[src/rtl/uart_tx_arbiter.sv]
// Shares one uart_tx among NUM_REQ byte requesters. Round-robin arbitration with
// packet locking: once a requester sends a byte without last, it keeps the
// transmitter until its last byte completes or a byte times out.
module uart_tx_arbiter #(
  parameter int unsigned NUM_REQ        = 4,
  parameter int unsigned DATA_BITS      = 8,
  parameter int unsigned TIMEOUT_CYCLES = 200_000,
  localparam int unsigned IdW           = (NUM_REQ > 1) ? $clog2(NUM_REQ) : 1
) (
  input  logic                           clk,
  input  logic                           rst,
  input  logic [NUM_REQ-1:0]             req_valid,
  input  logic [NUM_REQ*DATA_BITS-1:0]   req_data,
  input  logic [NUM_REQ-1:0]             req_last,
  output logic [NUM_REQ-1:0]             req_ready,
  output logic                           tx_start,
  output logic [DATA_BITS-1:0]           tx_data,
  input  logic                           tx_busy,
  input  logic                           tx_done,
  output logic [IdW-1:0]                 grant_id,
  output logic                           active,
  output logic                           timeout_err
);

  localparam logic [31:0]    TimeoutLast = 32'(TIMEOUT_CYCLES - 1);
  localparam logic [IdW-1:0] LastId      = IdW'(NUM_REQ - 1);

  typedef enum logic [1:0] {StIdle, StStart, StWaitDone} state_e;

  state_e               state_q, state_d;
  logic [DATA_BITS-1:0] tx_data_q, tx_data_d;
  logic                 last_q, last_d;
  logic [IdW-1:0]       grant_id_q, grant_id_d;
  logic [IdW-1:0]       rr_ptr_q, rr_ptr_d;
  logic                 lock_q, lock_d;
  logic [31:0]          wait_cnt_q, wait_cnt_d;
  logic                 timeout_err_q, timeout_err_d;

  logic                 rr_found;
  logic [IdW-1:0]       rr_idx;
  logic [31:0]          cand;
  logic                 win_valid;
  logic [IdW-1:0]       win_idx;
  logic [DATA_BITS-1:0] win_data;
  logic                 win_last;
  logic                 grant;
  logic [IdW-1:0]       next_ptr;

  // Round-robin search: first valid requester at or after rr_ptr, wrapping.
  always_comb begin
    rr_found = 1'b0;
    rr_idx   = '0;
    cand     = '0;
    for (int unsigned off = 0; off < NUM_REQ; off++) begin
      cand = 32'(rr_ptr_q) + off;
      // rr_ptr is always below NUM_REQ, so one subtraction is enough to wrap.
      if (cand >= NUM_REQ) cand = cand - NUM_REQ;
      if (!rr_found && req_valid[cand[IdW-1:0]]) begin
        rr_found = 1'b1;
        rr_idx   = cand[IdW-1:0];
      end
    end
  end

  // Winner selection: a held lock overrides round robin, even when the
  // locked requester is momentarily not valid.
  always_comb begin
    win_valid = lock_q ? req_valid[grant_id_q] : rr_found;
    win_idx   = lock_q ? grant_id_q : rr_idx;
    win_data  = '0;
    win_last  = 1'b0;
    for (int unsigned i = 0; i < NUM_REQ; i++) begin
      if (win_idx == IdW'(i)) begin
        win_data = req_data[i*DATA_BITS +: DATA_BITS];
        win_last = req_last[i];
      end
    end
  end

  assign grant    = !rst && (state_q == StIdle) && !tx_busy && win_valid;
  assign next_ptr = (grant_id_q == LastId) ? '0 : grant_id_q + IdW'(1);

  // Accept strobe for the winner only.
  always_comb begin
    req_ready = '0;
    for (int unsigned i = 0; i < NUM_REQ; i++) begin
      req_ready[i] = grant && (win_idx == IdW'(i));
    end
  end

  // Next-state logic for the FSM and its datapath registers.
  always_comb begin
    state_d       = state_q;
    tx_data_d     = tx_data_q;
    last_d        = last_q;
    grant_id_d    = grant_id_q;
    rr_ptr_d      = rr_ptr_q;
    lock_d        = lock_q;
    wait_cnt_d    = wait_cnt_q;
    timeout_err_d = 1'b0;
    unique case (state_q)
      StIdle: begin
        if (grant) begin
          state_d    = StStart;
          tx_data_d  = win_data;
          last_d     = win_last;
          grant_id_d = win_idx;
        end
      end
      StStart: begin
        state_d    = StWaitDone;
        wait_cnt_d = '0;
      end
      StWaitDone: begin
        // tx_done has priority over a coincident timeout.
        if (tx_done) begin
          state_d = StIdle;
          if (last_q) begin
            lock_d   = 1'b0;
            rr_ptr_d = next_ptr;
          end else begin
            lock_d = 1'b1;
          end
        end else if (wait_cnt_q == TimeoutLast) begin
          state_d       = StIdle;
          timeout_err_d = 1'b1;
          lock_d        = 1'b0;
          rr_ptr_d      = next_ptr;
        end else begin
          wait_cnt_d = wait_cnt_q + 32'd1;
        end
      end
      default: state_d = StIdle;
    endcase
  end

  // State and datapath registers with synchronous reset.
  always_ff @(posedge clk) begin
    if (rst) begin
      state_q       <= StIdle;
      tx_data_q     <= '0;
      last_q        <= 1'b0;
      grant_id_q    <= '0;
      rr_ptr_q      <= '0;
      lock_q        <= 1'b0;
      wait_cnt_q    <= '0;
      timeout_err_q <= 1'b0;
    end else begin
      state_q       <= state_d;
      tx_data_q     <= tx_data_d;
      last_q        <= last_d;
      grant_id_q    <= grant_id_d;
      rr_ptr_q      <= rr_ptr_d;
      lock_q        <= lock_d;
      wait_cnt_q    <= wait_cnt_d;
      timeout_err_q <= timeout_err_d;
    end
  end

  assign tx_start    = (state_q == StStart);
  assign tx_data     = tx_data_q;
  assign grant_id    = grant_id_q;
  assign active      = (state_q != StIdle) || lock_q;
  assign timeout_err = timeout_err_q;

endmodule

[config.mk]
export PLATFORM = ihp-sg13g2
export DESIGN_NAME = uart_tx_arbiter
export DESIGN_NICKNAME = d
export VERILOG_FILES = /design/src/rtl/uart_tx_arbiter.sv
export SDC_FILE = /design/constraint.sdc
export NUM_CORES = 1
export LEC_CHECK = 0
export ABC_AREA = 1
export BUFFER_PORTS_ARGS = -buffer_cell sg13g2_buf_2
export CAP_MARGIN = 20
export CORE_MARGIN = 22
export CORE_UTILIZATION = 40
export DETAILED_ROUTE_END_ITERATION = 8
export PLACE_DENSITY = 0.62
export SYNTH_ARGS = -nofsm -noshare
export SYNTH_HDL_FRONTEND = slang
export SYNTH_SLANG_ARGS = --single-unit
[constraint.sdc]
create_clock -name clk -period 2.2 [get_ports clk]
set_input_delay 0.22 -clock clk [delete_from_list [all_inputs] [get_ports clk]]
set_output_delay 0.22 -clock clk [all_outputs]
set_load 0.005 [all_outputs]
==> results of run 1 <==
==> critical path, delay by kind of cell (launching register included) <==
| kind | cells | cell delay [ps] |
|---|---|---|
| AND/OR/NAND/NOR | 13 | 1740 |
| AO/OA/AOI/OAI | 1 | 70 |
| buffers and inverters | 1 | 110 |
| flip-flops | 1 | 200 |
==> cell usage in the layout, fill, tap and decap left out, types with 9 or more instances in the layout <==
cell type  Yosys  final
inv_1         52     58
a221oi_1      12     12
nand3_1       10     10
nand2_1       55     53
buf_2          0     61
nor3_1        16     15
buf_4          0      9
buf_1         11     40
tiehi          1     49
a22oi_1       15     15
dfrbpq_1      49     46
nor2b_1        9      9
nor2_1        48     42
o21ai_1       20     20
a21oi_1       47     46
==> registers in the layout, summed over array words and instances (netlist names) <==
name         cells
wait_cnt_q      32
tx_data          8
grant_id         2
rr_ptr_q         2
state_q          2
last_q           1
lock_q           1
timeout_err      1
==> final cells by class <==
cell class | count | area [um2] | area share, %
Multi-Input combinational cell | 264 | 2440 | 37.6
Clock inverter | 7 | 38.1 | 0.586
Tie cell | 49 | 356 | 5.47
Clock buffer | 9 | 131 | 2.01
Sequential cell | 49 | 2410 | 37.0
Inverter | 52 | 285 | 4.38
Timing Repair Buffer | 101 | 844 | 13.0
==> kinds of logic (layout without fill, tap and decap cells) <==
kind of cell    count (synthesis)  in the layout  synth area share (%)
compound gates                 95             95                  18.5
xor+xnor                        3              3                 0.842
buf+inv                        63            169                  7.02
flops                          49             49                  46.4
other cells                     1             49                 0.140
simple gates                  166            166                  27.1
==> repair_timing <==
action | CTS | global route
pin swaps | 0 | 4
setup buffers | 0 | 22
setup endpoints to repair | 1 | 21
resized for setup | 1 | 14
==> Yosys cell counts, drive strengths merged, types with 2 or more instances <==
cell    number
nand2       56
inv         52
dfrbpq      49
nor2        49
a21oi       47
nor3        21
o21ai       20
a22oi       15
a221oi      12
buf         11
nand3       10
nor2b        9
nand4        7
nor4         6
and3         3
xnor2        3
nand2b       2
==> power breakdown <==
part / total [W] / internal (W) / switching (W)
combinational: 0.000200 / 0.0000766 / 0.000123
sequential: 0.00123 / 0.00122 / 0.00000810
clock: 0.000364 / 0.000160 / 0.000204
==> routing by layer <==
metal / vias to the layer above / global-route usage, % / part of all wire [%]
Metal5: - / 0 / 0
Metal4: 0 / 0 / 1.9
Metal3: 70 / 9.37 / 40
Metal1: 1576 / - / -
Metal2: 1285 / 16.7 / 58
==> through the flow <==
step	worst slack [ps]	area (um2)
2_1_floorplan	300	5520
3_3_place_gp	112	6120
3_5_place_dp	53.8	6120
4_1_cts	39.4	6290
5_1_grt	-124	6500
6_report	-5.14	6500
==> path summary, 6_finish.rpt <==
check	startpoint	to	slack, ps	depth (start not counted)
worst max register to register	wait_cnt_q[0]	wait_cnt_q[29]	-5	15
worst max-delay path	wait_cnt_q[0]	wait_cnt_q[29]	-5	15
worst min register to register	wait_cnt_q[1]	wait_cnt_q[1]	300	2
worst min-delay path	tx_done	timeout_err	130	2
==> results.md, run 1 <==
* Die area at 0.0249 mm2
* Initial core utilization at 41.6%
* Worst EP required at 2320 ps
* Io pins at 61
* CTS max path bufs at 2
* Hold crit path type: in -> reg
* Tap cell count at 0
* Area delta synth->final at 25.7%
* CP most frequent cell: nor3_2
* # hold bufs at CTS at 0
* Post-synth top area cell: dfrbpq_1
* Worst Path Arrival at around 2300 ps
* Top FF cell, synth: dfrbpq_1
* Iter 0 DRT Violations at 122
* Hold Slack at between 100 and 150 ps
* RSZ-0062 raised after global routing: true
* Initial antenna violation count at 0
* Clock Skews at 7.82 ps
* Netlist cell types at 25
* # port buffers at 60
* Routed WL per cell at 21.4 um
* Crit-path max FO at 4
* Slowest CP cell: nand4_1
* Seq/Total Area, Yosys at 46.4%
* Mean Syn Cell Area at 13.7 um2
* Fraction of layout cells with a size suffix above 1 at 17.1%
* H-tree depth at 3
* Failing checks: setup timing
* WL Metal2 at 6550 um
* Metal4 Wirelength at 219 um
* CTS tree: built
* Startpoint types: flop
* Via count at 2,931
* Setup-failing EPs final at 1
* Overall routed net length at 11,400 um
* Post-route minimum period at 2210 ps
* Core area at ~0.012 mm2
* Metal3 wire len at around 4600 um
* GRT Resource Usage Total at 6.29%
* Slowest stage delay, CP at 230 ps
* Final setup margin at -5.14 ps
* Fin Setup TNS at -5.14 ps
* Fin cells at 531
* Tcrit/Tclk final at 100%
* Layout Utilization at between 50% and 60%
* Root Buffer: buf_4
* CTS Sinks at around 50
* Final Hold Viols at 0
* CTS buffer count at 9
* Max Slew Vio Count at 0
* Worst rel slew slack at between 80 and 90%
* Row count at 29
* Worst skew pair latency at 240 ps
* Die X at 158 um
* Vias in the first global route at 2,836
* DRT Pass-1 Iters at 4
* Crit Path Class: reg -> reg
* Antenna Nets Post-Route at 0
* Total of max-cap violations at 0
* Max-fanout violation count at 0
* Power Density at 276 mW/mm2
* Largest net degree at the start of global routing at 9
* Crit-path cells: nand2_2 -> nor3_2 -> nand4_1 -> nor3_2 -> nand4_1 -> nor3_2 -> nand4_1 -> nor3_2 -> nand3_1 -> nor3_2 -> buf_1 -> nand2_2 -> nor2_2 -> o21ai_1 -> nor2_1
* DR vias/cell at 5.52
* Cells after DPL at 493
* Post-DP HPWL at approximately 8800 um
* Top cell type's share of synthesized area at 46.4%
* Leakage at slightly below 400 nW
* Nets@finish at 570
* CP Capture Type: flop
* Ant. Diodes at 0
* DRC at 0
* Peak VDD IR at 2.92 mV
* Reg clk slew, reported paths at ~50 ps
* Synth warn at 1
* Status: complete, but fails checks
* Fillers at 757
* Global route overflow at 0
* Placer Congestion at 0.489
* First-pass GRT wire length at 17,600 um
* Mapped Cells at around 380
* Overall power at 0.00180 W
* Die height at 158 um
* Worst Tran Pin Value at 377 ps
* Mapped cell area at ~0.0052 mm2
* Area contributors post-synth: dfrbpq_1, a21oi_1, nand2_1, nor2_1, inv_1
* Seq cells post-synth at around 50
* F_max at 0.453 GHz
Power figures use the tool's default switching activity.
==> run 2: changes to the inputs <==
--- a/config.mk
+++ b/config.mk
@@ -12,6 +12,7 @@
 export CORE_UTILIZATION = 40
 export DETAILED_ROUTE_END_ITERATION = 8
 export PLACE_DENSITY = 0.62
+export SLEW_MARGIN = 25
 export SYNTH_ARGS = -nofsm -noshare
 export SYNTH_HDL_FRONTEND = slang
 export SYNTH_SLANG_ARGS = --single-unit
==> constraint.sdc (replaced) <==
create_clock -name clk -period 2.3 [get_ports clk]
set_input_delay 0.23 -clock clk [delete_from_list [all_inputs] [get_ports clk]]
set_output_delay 0.23 -clock clk [all_outputs]
set_load 0.005 [all_outputs]
==> run 2 against run 1 <==
The flow now finishes without violations. Routed wire length up 0.18%. Via count down 1.4%. Power down 4.4%. Worst setup slack better by 160 ps. Hold slack better by 17 ps. Combinational power down 5%.
==> results.md, run 2 (synthesis results as in run 1) <==
* Slowest stage delay, CP at 200 ps (was 230 ps)
* Tap cell count at 0 (unchanged)
* Routed WL per cell at 21.7 um (was 21.4 um)
* Metal4 Wirelength at 286 um (was 219 um)
* CTS buffer count at 9 (unchanged)
* Worst skew pair latency at 240 ps (about the same)
* Worst rel slew slack at 86.4% (was 85.0%)
* Area delta synth->final at 24.4% (was 25.7%)
* CP Capture Type: flop (unchanged)
* CP most frequent cell: nor3_2 (unchanged)
* Commonest non-fill, non-tap cell in the layout: buf_2 (unchanged)
* Metal3 wire len at 4500 um (was 4600 um)
* Max Slew Vio Count at 0 (unchanged)
* First-pass GRT wire length at 17,900 um (was 17,600 um)
* Final Hold Viols at 0 (unchanged)
* Global route overflow at 0 (unchanged)
* Commonest non-fill, non-tap cells in the layout: buf_2, inv_1, nand2_1 (unchanged)
* Cells after DPL at 494 (was 493)
* Nets@finish at 565 (was 570)
* Antenna Nets Post-Route at 0 (unchanged)
* Initial antenna violation count at 0 (unchanged)
* Placer Congestion at 0.489 (unchanged)
* Clock Skews at 5.08 ps (was 7.82 ps)
* DRC at 0 (unchanged)
* Leakage at 391 nW (was 389 nW)
* CTS Sinks at 49 (unchanged)
* Worst path bufs/invs at 1 (unchanged)
* Die area at 0.0249 mm2 (unchanged)
* # port buffers at 60 (unchanged)
* Fin cells at 526 (was 531)
* Crit-path cells: nand2_2 -> nor3_2 -> nand4_1 -> buf_2 -> nor3_2 -> nand4_1 -> nor3_2 -> nand4_1 -> nor3_2 -> nand3_1 -> nor3_2 -> nand2_1 -> nor2_2 -> nand2_1 -> a22oi_1 (was nand2_2 -> nor3_2 -> nand4_1 -> nor3_2 -> nand4_1 -> nor3_2 -> nand4_1 -> nor3_2 -> nand3_1 -> nor3_2 -> buf_1 -> nand2_2 -> nor2_2 -> o21ai_1 -> nor2_1)
* Io pins at 61 (unchanged)
* CTS tree: built (unchanged)
* Tcrit/Tclk final at 93.4% (was 100%)
* Row count at 29 (unchanged)
* DR vias/cell at 5.49 (was 5.52)
* F_max at 0.465 GHz (was 0.453 GHz)
* Peak VDD IR at 3.49 mV (was 2.92 mV)
* Final setup margin at 151 ps (was -5.14 ps)
* Die X at 158 um (unchanged)
* Total of max-cap violations at 0 (unchanged)
* Largest delay share family, worst path: simple AND/OR/NAND/NOR gates (unchanged)
* Power Density at 267 mW/mm2 (was 276 mW/mm2)
* Core area at 0.0124 mm2 (unchanged)
* Vias in the first global route at 2,881 (was 2,836)
* Initial core utilization at 41.6% (unchanged)
* Most flop-heavy register: wait_cnt_q (unchanged)
* Overall power at 0.00172 W (was 0.00180 W)
* Iter 0 DRT Violations at 99 (was 122)
* Hold crit path type: in -> reg (unchanged)
* Post-DP HPWL at 8940 um (was 8820 um)
* Setup-failing EPs final at 0 (was 1)
* Worst EP required at 2410 ps (was 2320 ps)
* Reg clk slew, reported paths at 50 ps (about the same)
* DRT Pass-1 Iters at 4 (unchanged)
* Startpoint types: flop (unchanged)
* Crit Path Class: reg -> reg (unchanged)
* Dpl ws at 94.6 ps (was 53.8 ps)
* # hold bufs at CTS at 0 (unchanged)
* Die height at 158 um (unchanged)
* Via count at 2,889 (was 2,931)
* H-tree depth at 3 (unchanged)
* Largest register FFs at 32 (unchanged)
* Crit-path max FO at 4 (unchanged)
* Slowest CP cell: dfrbpq_2 (was nand4_1)
* Worst Tran Pin Value at 341 ps (was 377 ps)
* CTS max path bufs at 2 (unchanged)
* Status: complete, no violations (was complete, but fails checks)
* Worst Path Arrival at 2260 ps (was 2330 ps)
* Fraction of layout cells with a size suffix above 1 at 15.8% (was 17.1%)
* Largest net degree at the start of global routing at 9 (unchanged)
* Post-route minimum period at 2150 ps (was 2210 ps)
* WL Metal2 at 6600 um (was 6550 um)
* Fin Setup TNS at 0 ps (was -5.14 ps)
* Overall routed net length at 11,400 um (about the same)
* Max-fanout violation count at 0 (unchanged)
* GRT Resource Usage Total at 6.44% (was 6.29%)
* Ant. Diodes at 0 (unchanged)
* Root Buffer: buf_4 (unchanged)
[run 2: changes by cell type in the layout (fill, tap and decap cells not counted), sizes merged]
cell  change
buf       -5
[run 2: area by class of cell]
type | instances | area (um2)
clock buffers | 9 | 131
clock inverters | 7 | 38.1
fillers | 763 | 5980
inverters | 52 | 283
multi-input cells | 264 | 2410
flip-flops and latches | 49 | 2400
tie cells | 49 | 356
repair buffers | 96 | 809
[run 2: worst reg2reg max path, stage by stage (launching register included)]
cell and delay, ps:
dfrbpq_2 200, nand2_2 70, nor3_2 120, nand4_1 120, buf_2 110, nor3_2 110
nand4_1 200, nor3_2 130, nand4_1 190, nor3_2 120, nand3_1 180, nor3_2 140
nand2_1 120, nor2_2 70, nand2_1 60, a22oi_1 70
[run 2: report_power, final]
group          total (W)  internal, W  switching (W)
combinational   0.000190    0.0000728       0.000117
clock           0.000348     0.000153       0.000195
sequential       0.00118      0.00117     0.00000743
[run 2: routing by layer]
layer   up-vias  track usage [%]  part of all wire [%]
Metal1     1565                -                     -
Metal2     1268             17.1                    58
Metal3       56             9.57                    40
Metal4        0                0                   2.5
Metal5        -                0                     0
[run 2: worst paths after layout]
kind | startpoint | end | slack, ps | cells after the start
worst max register to register | wait_cnt_q[0] | wait_cnt_q[28] | 150 | 15
worst min-delay path | tx_done | timeout_err | 150 | 2
worst min register to register | wait_cnt_q[8] | wait_cnt_q[8] | 290 | 2
worst max-delay path | wait_cnt_q[0] | wait_cnt_q[28] | 150 | 15
[run 2: timing repair]
item,in CTS,in global routing
resized for setup,0,6
setup endpoints to repair,0,10
setup buffers,0,16
[run 2: per-stage QoR]
stage | utilization, % | hold slack (ps) | cell area, um2
2_1_floorplan | - | 264 | 5520
3_3_place_gp | 49.4 | 280 | 6130
3_5_place_dp | 49.4 | 282 | 6130
4_1_cts | 50.7 | 133 | 6300
5_1_grt | 51.8 | 118 | 6430
6_report | 51.8 | 146 | 6430
==> run 3: changes to the inputs <==
--- a/config.mk
+++ b/config.mk
@@ -8,10 +8,12 @@
 export ABC_AREA = 1
 export BUFFER_PORTS_ARGS = -buffer_cell sg13g2_buf_2
 export CAP_MARGIN = 20
+export CORE_ASPECT_RATIO = 1.4
 export CORE_MARGIN = 22
 export CORE_UTILIZATION = 40
 export DETAILED_ROUTE_END_ITERATION = 8
 export PLACE_DENSITY = 0.62
+export RECOVER_POWER = 50
 export SLEW_MARGIN = 25
 export SYNTH_ARGS = -nofsm -noshare
 export SYNTH_HDL_FRONTEND = slang
==> constraint.sdc (replaced) <==
create_clock -name clk -period 2.5 [get_ports clk]
set_input_delay 0.25 -clock clk [delete_from_list [all_inputs] [get_ports clk]]
set_output_delay 0.25 -clock clk [all_outputs]
set_load 0.005 [all_outputs]
==> run 3 against run 2 <==
Non-clock buffer count is 16 lower. Register-to-register slack better by 160 ps. Worst setup slack better by 130 ps. Clock-buffer cell count stayed put. Combinational power is 16% lower. Largest cell class is now sequential cells. Largest power group unchanged.
==> results.md, run 3 (synthesis results as in run 1) <==
* Status: complete, no violations (unchanged)
* Die X at 140 um (was 158 um)
* Post-route minimum period at 2220 ps
* Max-fanout violation count at 0 (unchanged)
* Global route overflow at 0 (unchanged)
* Total of max-cap violations at 0 (unchanged)
* Die area at 0.0250 mm2 (was 0.0249 mm2)
* Startpoint types: flop (unchanged)
* # hold bufs at CTS at 0 (unchanged)
* Largest register FFs at 32 (unchanged)
* Via count at 2,841 (was 2,889)
* Root Buffer: buf_4 (unchanged)
* Setup-failing EPs final at 0 (unchanged)
* Nets@finish at 549 (was 565)
* Overall routed net length at 11,000 um (was 11,400 um)
* Crit Path Class: reg -> out (was reg -> reg)
* Die height at 179 um (was 158 um)
* Core area at 0.0127 mm2 (was 0.0124 mm2)
* CTS max path bufs at 2 (unchanged)
* Tcrit/Tclk final at 88.8%
* Max Slew Vio Count at 0 (unchanged)
* Routed WL per cell at 21.5 um (was 21.7 um)
* First-pass GRT wire length at 17,700 um (was 17,900 um)
* DR vias/cell at 5.57 (was 5.49)
* CTS Sinks at 49 (unchanged)
* DRT Pass-1 Iters at 4 (unchanged)
* Fin Setup TNS at 0 ps (unchanged)
* Worst rel slew slack at 85.5% (was 86.4%)
* Worst Tran Pin Value at 364 ps (was 341 ps)
* Initial antenna violation count at 0 (unchanged)
* Hold Slack at 174 ps (was 146 ps)
* Worst skew pair latency at 230 ps (was 240 ps)
* Area delta synth->final at 21.3% (was 24.4%)
* # port buffers at 60 (unchanged)
* Commonest non-fill, non-tap cell in the layout: inv_1 (was buf_2)
* CTS tree: built (unchanged)
* F_max at 0.450 GHz
* Worst Path Arrival at 1970 ps (was 2260 ps)
* Fin cells at 510 (was 526)
* Dpl ws at 276 ps (was 94.6 ps)
* Crit-path max FO at 7 (was 4)
* CTS resizes at 0 (unchanged)
* Ant. Diodes at 0 (unchanged)
* GRT Resource Usage Total at 6.34% (was 6.44%)
* Worst EP required at 2250 ps (was 2410 ps)
* Final setup margin at 279 ps (was 151 ps)
* Power Density at 250 mW/mm2 (was 267 mW/mm2)
* Vias in the first global route at 2,889 (was 2,881)
* Commonest non-fill, non-tap cells in the layout: inv_1, nand2_1, nor2_1, dfrbpq_1, tiehi (was buf_2, inv_1, nand2_1)
* Initial core utilization at 40.7% (was 41.6%)
* Cells after DPL at 491 (was 494)
* Tap cell count at 0 (unchanged)
* Io pins at 61 (unchanged)
* Fraction of layout cells with a size suffix above 1 at 12.4% (was 15.8%)
* CTS buffer count at 9 (unchanged)
* Largest net degree at the start of global routing at 9 (unchanged)
* Most flop-heavy register: wait_cnt_q (unchanged)
* Peak VDD IR at 1.88 mV (was 3.49 mV)
* Reg clk slew, reported paths at 50 ps (about the same)
* Clock Skews at 6.22 ps (was 5.08 ps)
* Antenna Nets Post-Route at 0 (unchanged)
* DRC at 0 (unchanged)
* Row count at 35 (was 29)
* Iter 0 DRT Violations at 143 (was 99)
* Hold crit path type: in -> reg (unchanged)
* Placer Congestion at 0.602 (was 0.489)
* Layout Utilization at 49.4% (was 51.8%)
* Post-DP HPWL at 8790 um (was 8940 um)
* Final Hold Viols at 0 (unchanged)
* CP Capture Type: output pin (was flop)
* Leakage at 413 nW (was 391 nW)
* H-tree depth at 3 (unchanged)
==> run 3: changes by cell type in the layout (fill, tap and decap cells not counted), sizes merged <==
| cell | delta |
|---|---|
| buf | -16 |
==> run 3: cell type report <==
type / instances / area, um2
flip-flops and latches: 49 / 2400
clock buffers: 9 / 131
repair buffers: 80 / 668
multi-input cells: 264 / 2400
tie cells: 49 / 356
inverters: 52 / 283
fillers: 805 / 6430
clock inverters: 7 / 38.1
==> run 3: repair_timing <==
action | in CTS | in global routing
hold endpoints to repair | 0 | 0
endpoints found under the setup margin | 0 | 4
setup buffers | 0 | 3
==> run 3: power breakdown <==
part | switching (W) | total [W] | internal (W)
clock network | 0.000182 | 0.000324 | 0.000141
logic | 0.000102 | 0.000159 | 0.0000571
registers | 0.00000720 | 0.00108 | 0.00108
total | 0.000291 | 0.00157 | 0.00128
==> run 3: worst max-delay path: stages, from the launching register on <==
cell,delay (ps)
dfrbpq_1,260
buf_1,170
nand2_1,70
o21ai_1,60
nand2_1,100
o21ai_1,80
inv_1,90
a21oi_1,80
a21oi_1,70
nand2_1,50
o21ai_1,130
nor2_1,280
inv_1,140
nor2_1,80
buf_2,90
==> run 3: metrics by stage <==
step | total power (W) | cell area [um2]
after global placement | 0.00126 | 6110
after CTS | 0.00158 | 6280
final | 0.00157 | 6270
after detailed placement | 0.00126 | 6110
after global routing | 0.00163 | 6270
after floorplan | 0.00119 | 5520
==> run 3: final timing paths <==
| kind | cells past startpoint | slack (ps) | to | from |
|---|---|---|---|---|
| max | 14 | 280 | req_ready[0] | rr_ptr_q[0] |
| min | 2 | 170 | timeout_err | tx_done |
| max reg2reg | 15 | 310 | wait_cnt_q[28] | wait_cnt_q[0] |
| min reg2reg | 2 | 300 | wait_cnt_q[1] | wait_cnt_q[1] |
==> run 3: routing by layer <==
layer	up-vias	share of wire (%)	GRT usage, %	routed length, um
Metal5	-	0	0	0
Metal3	68	45	9.94	4920
Metal1	1534	-	-	-
Metal4	0	3.2	0	349
Metal2	1239	52	16.2	5680
